### src/rtl/snake_input_ctrl.sv
// Button conditioning (sync, debounce, press detect) and snake heading / run-pause control.
// One turn is allowed per snake move; a single extra turn is buffered until the next move_tick.
module snake_input_ctrl #(
    parameter int DEBOUNCE_CYCLES = 2000000,
    parameter int CNT_W           = 21
) (
    input  logic       CLK100MHZ,
    input  logic       reset,
    input  logic [2:0] btn_raw,
    input  logic       move_tick,
    output logic [2:0] btn_clean,
    output logic [1:0] dir,
    output logic       turn_pulse,
    output logic       run,
    output logic [1:0] fsm_state
);

    typedef enum logic [1:0] {
        IDLE  = 2'd0,
        RUN   = 2'd1,
        PAUSE = 2'd2
    } state_t;

    localparam logic [CNT_W-1:0] CNT_LAST = CNT_W'(DEBOUNCE_CYCLES - 1);

    logic [2:0]       s1, s2, clean_d, press;
    logic [CNT_W-1:0] cnt [3];

    state_t state, state_nx;
    logic [1:0] dir_nx;
    logic       turn_pulse_nx, lock, lock_nx, pend_valid, pend_valid_nx, pend_r, pend_r_nx;
    logic       press_u, press_l, press_r, turn_req;

    // Synchroniser, per-bit debounce counters and registered rising-edge detect.
    always_ff @(posedge CLK100MHZ or posedge reset) begin
        if (reset) begin
            s1        <= '0;
            s2        <= '0;
            btn_clean <= '0;
            clean_d   <= '0;
            press     <= '0;
            for (int i = 0; i < 3; i++) cnt[i] <= '0;
        end else begin
            s1      <= btn_raw;
            s2      <= s1;
            clean_d <= btn_clean;
            press   <= btn_clean & ~clean_d;
            for (int i = 0; i < 3; i++) begin
                if (s2[i] == btn_clean[i]) begin
                    cnt[i] <= '0;
                end else if (cnt[i] == CNT_LAST) begin
                    btn_clean[i] <= s2[i];
                    cnt[i]       <= '0;
                end else begin
                    cnt[i] <= cnt[i] + 1'b1;
                end
            end
        end
    end

    assign press_u  = press[0];
    assign press_l  = press[1];
    assign press_r  = press[2];
    assign turn_req = press_l ^ press_r;

    function automatic logic [1:0] turned(input logic [1:0] d, input logic right);
        return right ? d + 2'd1 : d - 2'd1;
    endfunction

    always_ff @(posedge CLK100MHZ or posedge reset) begin
        if (reset) begin
            state      <= IDLE;
            dir        <= 2'b01;
            turn_pulse <= 1'b0;
            lock       <= 1'b0;
            pend_valid <= 1'b0;
            pend_r     <= 1'b0;
        end else begin
            state      <= state_nx;
            dir        <= dir_nx;
            turn_pulse <= turn_pulse_nx;
            lock       <= lock_nx;
            pend_valid <= pend_valid_nx;
            pend_r     <= pend_r_nx;
        end
    end

    always_comb begin
        state_nx      = state;
        dir_nx        = dir;
        turn_pulse_nx = 1'b0;
        lock_nx       = lock;
        pend_valid_nx = pend_valid;
        pend_r_nx     = pend_r;
        case (state)
            IDLE: begin
                if (press_u) begin
                    state_nx = RUN;
                    dir_nx   = 2'b01;
                end
            end
            RUN: begin
                if (press_u) begin
                    state_nx      = PAUSE;
                    lock_nx       = 1'b0;
                    pend_valid_nx = 1'b0;
                end else if (move_tick && pend_valid) begin
                    // Buffered turn lands now; a fresh press takes the freed buffer slot.
                    dir_nx        = turned(dir, pend_r);
                    turn_pulse_nx = 1'b1;
                    lock_nx       = 1'b1;
                    pend_valid_nx = turn_req;
                    pend_r_nx     = press_r;
                end else if (turn_req && (!lock || move_tick)) begin
                    dir_nx        = turned(dir, press_r);
                    turn_pulse_nx = 1'b1;
                    lock_nx       = 1'b1;
                end else if (move_tick) begin
                    lock_nx = 1'b0;
                end else if (turn_req && !pend_valid) begin
                    pend_valid_nx = 1'b1;
                    pend_r_nx     = press_r;
                end
            end
            PAUSE: begin
                if (press_u) state_nx = RUN;
            end
            default: state_nx = IDLE;
        endcase
    end

    assign run       = (state == RUN);
    assign fsm_state = state;

endmodule
### config.mk
export PLATFORM = asap7
export DESIGN_NAME = snake_input_ctrl
export DESIGN_NICKNAME = d
export VERILOG_FILES = /design/src/rtl/snake_input_ctrl.sv
export SDC_FILE = /design/constraint.sdc
export NUM_CORES = 1
export LEC_CHECK = 0
export BUFFER_PORTS_ARGS = -buffer_cell BUFx3_ASAP7_75t_R
export CORE_MARGIN = 2
export CORE_UTILIZATION = 62
export CORNER = WC
export CTS_CLUSTER_DIAMETER = 30
export CTS_CLUSTER_SIZE = 24
export DETAILED_ROUTE_END_ITERATION = 8
export HOLD_SLACK_MARGIN = 5.0
export PLACE_DENSITY = 0.82
export SYNTH_ARGS = -nofsm -noshare
export SYNTH_HDL_FRONTEND = slang
export SYNTH_SLANG_ARGS = --single-unit
### constraint.sdc
# times in ps, capacitances in fF
create_clock -name CLK100MHZ -period 805 [get_ports CLK100MHZ]
set_input_delay 80.5 -clock CLK100MHZ [delete_from_list [all_inputs] [get_ports CLK100MHZ]]
set_output_delay 80.5 -clock CLK100MHZ [all_outputs]
set_load 2 [all_outputs]
# Word level (Yosys, flattened, before mapping)
# Index checks and enable logic that the tools add are counted.
[classes] n_addsub=5 eq_ne=17 mux=32 n_bitwise=7 n_reduce_logical=20
[ops] op="21-bit 2-to-1 mux" count=6
[ops] op="21-bit by 1-bit adder with 21-bit output, second input constant" count=3
[ops] op="21-bit equality test, second input constant" count=3
[ops] op="1-bit 2-to-1 mux" count=17
[ops] op="2-bit 2-to-1 mux" count=7
[ops] op="2-bit AND reduction" count=5
[ops] op="2-bit case mux with 2 select lines" count=2
[ops] op="4-bit AND reduction" count=2
[ops] op="2-bit by 1-bit != test with 1-bit output, second input constant" count=3
[ops] op="2-bit != test, second input constant" count=3
[ops] op="3-bit by 1-bit != test with 1-bit output, second input constant" count=2
[ops] op="5-bit AND reduction" count=1
[ops] op="1-bit inverter" count=4
[ops] op="2-bit nonzero test" count=2
[ops] op="4-bit nonzero test" count=1
[ops] op="3-bit AND" count=1
[ops] op="1-bit equality test" count=3
[ops] op="1-bit logical AND" count=3
[ops] op="3-bit != test, second input constant" count=1
[ops] op="3-bit inverter" count=1
[ops] op="3-bit nonzero test" count=1
[ops] op="2-bit by 1-bit adder with 2-bit output, second input constant" count=1
[ops] op="2-bit by 1-bit equality test with 1-bit output, second input constant" count=1
[ops] op="2-bit equality test, second input constant" count=1
[ops] op="other kinds (6)" count=7
[word_totals] reg_bits=86 inputBits=6 out_inout_bits=9 word_cells=97

# Longest topological paths before layout
# Gate-level depths: netlist of run 1.
[depth] depth_word=7 mapped_depth=7 depth_no_buf=5

# Worst setup path after synthesis of run 1
# Ideal clock, no wire load.
[synth_path] path_kind="register -> register" from="register cnt[0] (netlist name)" to="register cnt[19] (netlist name)" setup_ps=32.5 t_arrival_ps=460.9 t_required_ps=772.5 path_slack_ps=311.6 path_stages_with_launch=8 path_buffers=2 period_less_slack_ps=493.4 cell_sequence="DFFASRHQNx1 OR5x2 OR4x1 BUFx6f OR4x1 OAI21x1 OA211x2 BUFx6f"
[synth_via] elab_chain_len=3 elab_cells_between_ends=4 classes_between="add/sub: 1; eq/ne: 1; mux: 2"
[synth_rtl] element="from (decl)" line="27" text="logic [CNT_W-1:0] cnt [3];"
[synth_rtl] element="from (signal, indexed assignment)" line="55" text="cnt[i] <= cnt[i] + 1'b1;"
[synth_rtl] element="21-bit by 1-bit adder with 21-bit output / 21-bit equality test (equally long branches)" line="55, 51"
[synth_rtl] element="21-bit 2-to-1 mux *" line="51" text="end else if (cnt[i] == CNT_LAST) begin"
[synth_rtl] element="21-bit 2-to-1 mux *" line="49" text="if (s2[i] == btn_clean[i]) begin"
# Every way passes the cells marked *; elsewhere a longest branch is shown, timed or not.
# A chain may end at the register's enable or synchronous reset.

# Worst setup path in the final report of run 1
[layout_path] from="register cnt[42] (netlist name)" to="register cnt[61] (netlist name)"
# The elaborated chain is that of the path after synthesis.

==> results of run 1 <==
==> path summary, 6_finish.rpt <==
| path | from | to | depth (start not counted) |
|---|---|---|---|
| setup / recovery | cnt[42] | cnt[61] | 5 |
| setup reg to reg | cnt[42] | cnt[61] | 5 |
| hold / removal | reset | cnt[46] | 2 |
| hold reg to reg | s1[2] | s2[2] | 1 |
| max in group asynchronous | reset | cnt[16] | 3 |
| min in group CLK100MHZ | btn_raw[0] | s1[0] | 3 |
==> through the flow <==
stage	std cells	setup WS (ps)
detailed placement	537	297
floorplan	461	200
CTS	559	282
finish	559	283
global placement	537	306
global route	559	272
==> cell families after synthesis <==
kind of cell	count (synthesis)	share of synthesized area (%)
DFF	86	54.4
xor gates and xnor gates	17	4.58
and+or+nand+nor	200	30.6
buffers and inverters	39	3.68
other	1	0.0730
AOI/OAI and AO/OA	33	6.60
==> Yosys cell counts, types with 2 or more instances <==
cell,n
NAND3x1,2
OR4x2,2
AO211x2,2
OR3x1,28
OR4x1,17
OA211x2,3
BUFx2,5
OR2x4,2
AND4x1,8
XOR2x2,15
OA21x2,3
AOI21x1,2
AND2x2,24
DFFASRHQNx1,86
OAI21x1,15
BUFx6f,3
OR2x2,14
AO21x1,5
OR5x1,3
INVx1,30
AND3x1,50
NOR2x1,8
NAND2x1,39
==> area by class of cell <==
cell class                 count  area [um2]  share of cell area [%]
inverter                      30        1.36                    1.99
multi-input combinational    250        25.0                    36.8
tap                           70        2.04                    3.00
timing repair buffer          21        1.74                    2.55
tie                           86        3.76                    5.53
clock inverter                 4       0.350                   0.515
sequential                    86        32.6                    48.0
clock buffer                  12        1.11                    1.63
==> state kept, by name, indices dropped and copies added, names as in the netlist, 2 cells and up <==
register	cells
cnt	63
fsm_state	2
s1	3
s2	3
dir	2
btn_clean	3
clean_d	3
press	3
==> layer usage <==
layer	track usage (%)	vias up
M2	13.2	2074
M6	0	0
M7	0	-
M1	-	1410
M4	1.63	19
M3	11.6	205
M5	1.71	0
==> timing repair <==
item	CTS	global route
setup buffers	0	0
hold endpoints to repair	3	0
hold buffers	6	0
==> worst max-delay path: cells and delay by family, from the launching register on <==
family	cells	cell delay [ps]
and+or+nand+nor	4	305
DFF	1	129
xor gates and xnor gates	1	58
==> power by group <==
part           leakage (nW)  switching [mW]  internal (mW)
sequential              162         0.00122         0.0577
combinational           468         0.00633        0.00270
clock                  22.6          0.0330         0.0193
==> flow_summary.toml, run 1 <==
[die]
core_um2 = 92.4
core.rowCount = 35
die_x_um = 13.8
ios = 15
initial_core_util_pct = 64.8
fp.dieH_um = 13.8
dieArea_um2 = 191

[global_routing]
track_usage_pct = 5.76
grt_overflow = 0
grt_pass1_vias = 3378
grt_max_degree = 63
grt_pass1_wl_mm = 1.51

[sta]
fin_crit_ps = 522
report.final.setup_viol = 0
slew_headroom_pct = 35.0
setup_tns_ps = 0
grt_setup_unrepaired = "no"
final-max-slew-violation-count = 0
timing.hold.ws_ps = 13.8
hold_violations = 0
timing.fmax_mhz = 1920
fin_crit_sh_pct = 64.8
worst_clock_skew_ps = 13.2
worstMarginPinSlew_ps = 208

[finish]
final_nets = 490
n_fill_cell = 445
antennaDiodeCount = 0
mostFrequentLayoutCells = "DFFASRHQNx1, TIEHIx1, AND3x1"
design_area_um2 = 68.0
drive_gt1_share_pct = 21.7
final_util_pct = 73.6
area_delta_synth_final_pct = 13.5

[yosys]
synthCells = 376
synth_top_area_share_pct = 54.4
synth_warnings = 1
syn-cell-area_um2 = 59.9
avgSynthCellArea_um2 = 0.159
synth_cell_types = 33
yosysSeqAreaShare_pct = 54.4
yosysTopAreaCell = "DFFASRHQNx1"
async_flop_share_pct = 100
synth_area_leaders = "DFFASRHQNx1, AND3x1, NAND2x1"
ys_ff_latch = 86
synth_ff_type = "DFFASRHQNx1"

[pwr]
peakVddDrop_mv = 0.814
leakagePower_nw = 653
power_density_nw_per_um2 = 1780
total_power_mw = 0.121

[setup_path]
rrSetupSlack_ps = 283
max_stage_delay_ps = 129
crit_chain = "OR5x1 > OR3x1 > OR4x1 > XOR2x2 > AND2x2"
cp_slowest_cell = "DFFASRHQNx1"
crit_path_end_kind = "register"
required_ps = 877
arrival_ps = 594
cp-start-kind = "register"
worst-path-max-fanout = 8
critPathKind = "register to register"

[route]
vias = 3708
initialDrtViolationCount = 91
ant_nets = 0
viasPerCell = 6.63
drt-total-wl_um = 875
m3WireLength_um = 448
maxUsedRoutingLayer = "M5"
drt-wirelength-per-cell_um = 1.57
drc = 0
wl_m2_um = 333
wl_m4_um = 76
dr.pass1.iters = 4

[clock_tree]
cts_buffers = 9
tritoncts = "built"
h-tree-depth = 3
clock-root-buffer = "BUFx2"
cts_resized = 0
clock_latency_ps = 103
clock_sinks = 86
cts_buffer_depth = 2
clkTransAtPathRegs_ps = 68

[placed_design]
globalplace.congestion = 0.540
placed_area_um2 = 66.1
portBuffers = 14
hpwlAfterDp_um = 634

[run]
drv_cap = 0

[outcome]
status = "complete, no violations"

[min_path]
hp-class = "primary input to asynchronous set/reset pin"
(Power assumes the default switching activity.)
==> inputs of run 2 (changes only) <==
--- a/config.mk
+++ b/config.mk
@@ -5,15 +5,16 @@
 export SDC_FILE = /design/constraint.sdc
 export NUM_CORES = 1
 export LEC_CHECK = 0
+export ABC_AREA = 1
 export BUFFER_PORTS_ARGS = -buffer_cell BUFx3_ASAP7_75t_R
 export CORE_MARGIN = 2
-export CORE_UTILIZATION = 62
+export CORE_UTILIZATION = 56
 export CORNER = WC
 export CTS_CLUSTER_DIAMETER = 30
 export CTS_CLUSTER_SIZE = 24
 export DETAILED_ROUTE_END_ITERATION = 8
 export HOLD_SLACK_MARGIN = 5.0
-export PLACE_DENSITY = 0.82
+export PLACE_DENSITY = 0.78
 export SYNTH_ARGS = -nofsm -noshare
 export SYNTH_HDL_FRONTEND = slang
 export SYNTH_SLANG_ARGS = --single-unit
==> constraint.sdc (replaced) <==
# times in ps, capacitances in fF
create_clock -name CLK100MHZ -period 450 [get_ports CLK100MHZ]
set_input_delay 45 -clock CLK100MHZ [delete_from_list [all_inputs] [get_ports CLK100MHZ]]
set_output_delay 45 -clock CLK100MHZ [all_outputs]
set_load 2 [all_outputs]
==> flow_summary.toml, run 2 <==
[sta]
timing.hold.ws_ps = 10.8
fin_ws_ps = 39.3
hold_violations = 0
fin_crit_sh_pct = 91.3
slew_headroom_pct = 34.8
final-max-slew-violation-count = 0
worst_clock_skew_ps = 7.29
setup_tns_ps = 0
report.final.setup_viol = 0
fin_crit_ps = 411
grt_setup_unrepaired = "no"
worstMarginPinSlew_ps = 209
timing.fmax_mhz = 2430

[setup_path]
required_ps = 515
worst-path-max-fanout = 8
crit_path_end_kind = "register"
cp-start-kind = "register"
critPathKind = "register to register"
arrival_ps = 476

[finish]
final_nets = 634
largest_reg_flops = 63
area_delta_synth_final_pct = 13.9
layout.cells.non_filler = 715
final_util_pct = 65.7
design_area_um2 = 82.1
mostFrequentLayoutCells = "DFFASRHQNx1, TIEHIx1, NOR2x1"
antennaDiodeCount = 0
top_register = "cnt"
drive_gt1_share_pct = 20.4

[die]
initial_core_util_pct = 57.7
die_x_um = 15.3
core_um2 = 125
dieArea_um2 = 235
fp.dieH_um = 15.3
core.rowCount = 41
ios = 15

[global_routing]
grt_overflow = 0
grt_max_degree = 59
track_usage_pct = 6.07
grt_pass1_wl_mm = 1.92
grt_pass1_vias = 4306

[clock_tree]
cts_setup_buffers = 0
clkTransAtPathRegs_ps = 41
clock_sinks = 86
h-tree-depth = 3
cts_buffer_depth = 2
tritoncts = "built"
clock-root-buffer = "BUFx4"
cts_buffers = 9
clock_latency_ps = 94

[route]
initialDrtViolationCount = 124
vias = 4488
drc = 0
drt-total-wl_mm = 1.11
ant_nets = 0
dr.pass1.iters = 4
drt-wirelength-per-cell_um = 1.56
viasPerCell = 6.28

[yosys]
synth_area_leaders = "DFFASRHQNx1, NOR2x1, NAND2x1"
yosysMostFrequentCell = "DFFASRHQNx1"
avgSynthCellArea_um2 = 0.143
synth_ff_type = "DFFASRHQNx1"
syn-cell-area_um2 = 72.1
yosysSeqAreaShare_pct = 45.2
synthTopCellsByCount = "DFFASRHQNx1, NOR2x1, INVx1"
ys_ff_latch = 86
synthCells = 505
synth_top_area_share_pct = 45.2
async_flop_share_pct = 100
yosysTopAreaCell = "DFFASRHQNx1"
synth_warnings = 1
synth_cell_types = 29

[placed_design]
portBuffers = 14
globalplace.congestion = 0.538
place_inst = 689
post-place-ws_ps = 47.4
placed_area_um2 = 79.7
hpwlAfterDp_um = 847

[pwr]
leakagePower_nw = 770
total_power_mw = 0.227
power_density_nw_per_um2 = 2760
peakVddDrop_mv = 2.04

[min_path]
hp-class = "primary input to asynchronous set/reset pin"

[run]
drv_cap = 0

[outcome]
status = "complete, no violations"
==> run 2: changes by cell type after synthesis, sizes merged, moves of 15 or more <==
cell | before | now
INV | 30 | 72
NAND2 | 39 | 56
NOR2 | 8 | 84
AO21 | 5 | 23
AOI21 | 2 | 23
OR2 | 16 | 1
OR4 | 19 | 1
NAND3 | 2 | 22
==> run 2: critical path, stage by stage (launching register included) <==
cell and delay, ps:
DFFASRHQNx1 119, NOR2x2 41, NAND2x2 42, NOR2x2 38, NAND2x2 45, NOR2x2 29
XOR2x2 52, NOR2x2 15
==> run 2: cell families after synthesis <==
group                     synth area share (%)
other                                   0.0607
xor gates and xnor gates                  2.45
AOI/OAI and AO/OA                         11.1
DFF                                       45.2
buffers and inverters                     4.61
and+or+nand+nor                           36.6
==> run 2: power breakdown <==
part,total [mW],internal [mW],switching [mW]
sequential,0.106,0.103,0.00235
combinational,0.0190,0.00510,0.0134
clock,0.102,0.0415,0.0606
total,0.227,0.150,0.0763
==> run 2: what timing repair did <==
item / 4_1_cts / 5_1_grt
hold endpoints to repair: 59 / 0
hold buffers: 10 / 0
resized for setup: 0 / 0
endpoints found under the setup margin: 0 / 0
==> run 2: cell type report <==
type	count	area, um2
Clock inverter	4	0.379
Timing Repair Buffer	28	2.32
Clock buffer	12	1.24
Multi-Input combinational cell	345	36.1
Tie cell	86	3.76
Tap cell	82	2.39
Sequential cell	86	32.6
Fill cell	648	42.9
Inverter	72	3.30
==> run 2: final timing paths <==
path | start | slack, ps | cells after the start | endpoint
setup / recovery | cnt[42] | 39 | 7 | cnt[55]
hold / removal | reset | 11 | 3 | dir[1]
setup reg to reg | cnt[42] | 39 | 7 | cnt[55]
hold reg to reg | s1[2] | 64 | 1 | s2[2]
max in group asynchronous | reset | 296 | 4 | cnt[36]
min in group CLK100MHZ | move_tick | 19 | 5 | lock
==> run 2: layer usage <==
layer | up-vias | global-route usage (%) | wire, um
M7 | - | 0 | 0
M6 | 0 | 0 | 0
M5 | 0 | 1.61 | 18
M4 | 23 | 1.32 | 58
M3 | 169 | 13.1 | 607
M2 | 2527 | 13.4 | 429
M1 | 1769 | - | -
==> inputs of run 3 (changes only) <==
--- a/config.mk
+++ b/config.mk
@@ -8,13 +8,13 @@
 export ABC_AREA = 1
 export BUFFER_PORTS_ARGS = -buffer_cell BUFx3_ASAP7_75t_R
 export CORE_MARGIN = 2
-export CORE_UTILIZATION = 56
+export CORE_UTILIZATION = 62
 export CORNER = WC
 export CTS_CLUSTER_DIAMETER = 30
 export CTS_CLUSTER_SIZE = 24
 export DETAILED_ROUTE_END_ITERATION = 8
 export HOLD_SLACK_MARGIN = 5.0
-export PLACE_DENSITY = 0.78
+export PLACE_DENSITY = 0.82
 export SYNTH_ARGS = -nofsm -noshare
 export SYNTH_HDL_FRONTEND = slang
 export SYNTH_SLANG_ARGS = --single-unit
==> constraint.sdc (replaced) <==
# times in ps, capacitances in fF
create_clock -name CLK100MHZ -period 436 [get_ports CLK100MHZ]
set_input_delay 43.6 -clock CLK100MHZ [delete_from_list [all_inputs] [get_ports CLK100MHZ]]
set_output_delay 43.6 -clock CLK100MHZ [all_outputs]
set_load 2 [all_outputs]
==> flow_summary.toml, run 3 (same netlist as run 2, synthesis figures left out) <==
[clock_tree]
cts_resized = 0
clock-root-buffer = "BUFx4"
tritoncts = "built"
clock_latency_ps = 93
cts_setup_buffers = 0
cts_buffers = 9
h-tree-depth = 3
ctsHoldBuffers = 10
cts_buffer_depth = 2
clock_sinks = 86
clkTransAtPathRegs_ps = 40

[sta]
timing.hold.ws_ps = 13.3
hold_violations = 0
report.final.setup_viol = 0
worstMarginPinSlew_ps = 225
grt_setup_unrepaired = "no"
fin_crit_ps = 409
slew_headroom_pct = 29.6
worst_clock_skew_ps = 6.77
timing.fmax_mhz = 2450
final-max-slew-violation-count = 0
fin_crit_sh_pct = 93.7
setup_tns_ps = 0

[finish]
largest_reg_flops = 63
mostFrequentLayoutCells = "DFFASRHQNx1, TIEHIx1, NOR2x1"
top_register = "cnt"
multiInputGateArea_um2 = 36.1
area_delta_synth_final_pct = 13.8
antennaDiodeCount = 0
drive_gt1_share_pct = 20.4
final_nets = 634
n_fill_cell = 570
final_util_pct = 72.8
design_area_um2 = 82.0
regArea_um2 = 32.6

[pwr]
p_seq_share_pct = 46.4
p_comb_share_pct = 8.4
switching_power_mw = 0.0779
peakVddDrop_mv = 1.87
power_density_nw_per_um2 = 2860
leakagePower_nw = 770
intPower_mw = 0.156
power_switching_share_pct = 33.2
p_clk_share_pct = 45.1

[global_routing]
grt_pass1_vias = 4354
track_usage_pct = 6.52
use_m3_pct = 14.5
busiest_layer = "M3"
grt_max_degree = 62
grt_use_m2_pct = 13.8
use_m4_pct = 1.74
grt_pass1_wl_mm = 1.90
grt_overflow = 0

[setup_path]
worstRegToRegCells = 7
crit_path_end = "cnt[55]"
r2r_start = "cnt[42]"
arrival_ps = 474
crit_path_end_kind = "register"
crit_start = "cnt[42]"
required_ps = 501
reg2reg_to = "cnt[55]"
cp-start-kind = "register"
rrSetupSlack_ps = 27
worst-path-max-fanout = 8
critPathKind = "register to register"

[min_path]
hp-class = "primary input to asynchronous set/reset pin"

[outcome]
status = "complete, no violations"

[route]
drt-wirelength-per-cell_um = 1.56
viasPerCell = 6.39
initialDrtViolationCount = 110
vias = 4546
ant_nets = 0
dr.pass1.iters = 5
drt-total-wl_mm = 1.11
drc = 0

[die]
dieArea_um2 = 218
ios = 15
core.rowCount = 39
core_um2 = 113
die_x_um = 14.8
fp.dieH_um = 14.8
initial_core_util_pct = 64.0

[placed_design]
placed_area_um2 = 79.6
portBuffers = 14
hpwlAfterDp_um = 836
globalplace.congestion = 0.522

[run]
drv_cap = 0
[run 3: routing by layer]
metal / wire length (um) / share of wire, %
M7: 0 / 0
M6: 0 / 0
M5: 20 / 1.8
M4: 71 / 6.4
M3: 617 / 56
M2: 398 / 36
[run 3: worst min path at each step]
stage | start | end | slack [ps] | cells after the start
floorplan | btn_raw[0] | s1[0] | 25 | 0
finish | reset | turn_pulse | 13 | 3
CTS | move_tick | lock | 19 | 5
global route | reset | dir[1] | 18 | 3
global placement | btn_raw[2] | s1[2] | 48 | 1
detailed placement | btn_raw[2] | s1[2] | 48 | 1
[run 3: power by group through the flow]
stage          combinational [mW]  clock [mW]  sequential [mW]
3_3_place_gp               0.0181           0            0.112
2_1_floorplan              0.0152           0            0.112
6_report                   0.0197       0.106            0.109
3_5_place_dp               0.0183           0            0.112
4_1_cts                    0.0195       0.107            0.109
5_1_grt                    0.0212       0.112            0.109
[run 3: worst max-delay path, cell delays in order, from the launching register on]
cell and delay [ps]:
DFFASRHQNx1 118, NOR2x2 41, NAND2x2 41, NOR2x2 38, NAND2x2 46, NOR2x2 28
XOR2x2 51, NOR2x2 15
[run 3: final cells by class]
type | instances | area share [%]
clock buffers | 12 | 1.55
clock inverters | 4 | 0.445
well taps | 78 | 2.77
tie cells | 86 | 4.59
inverters | 72 | 4.02
flip-flops and latches | 86 | 39.8
multi-input cells | 345 | 44.0
repair buffers | 28 | 2.83
[run 3: through the flow]
step	power (mW)	setup slack (ps)	cells
final	0.235	27.3	711
after floorplan	0.127	55.5	590
after CTS	0.236	29.0	711
after global routing	0.243	13.2	711
after detailed placement	0.131	36.0	685
after global placement	0.130	43.7	685
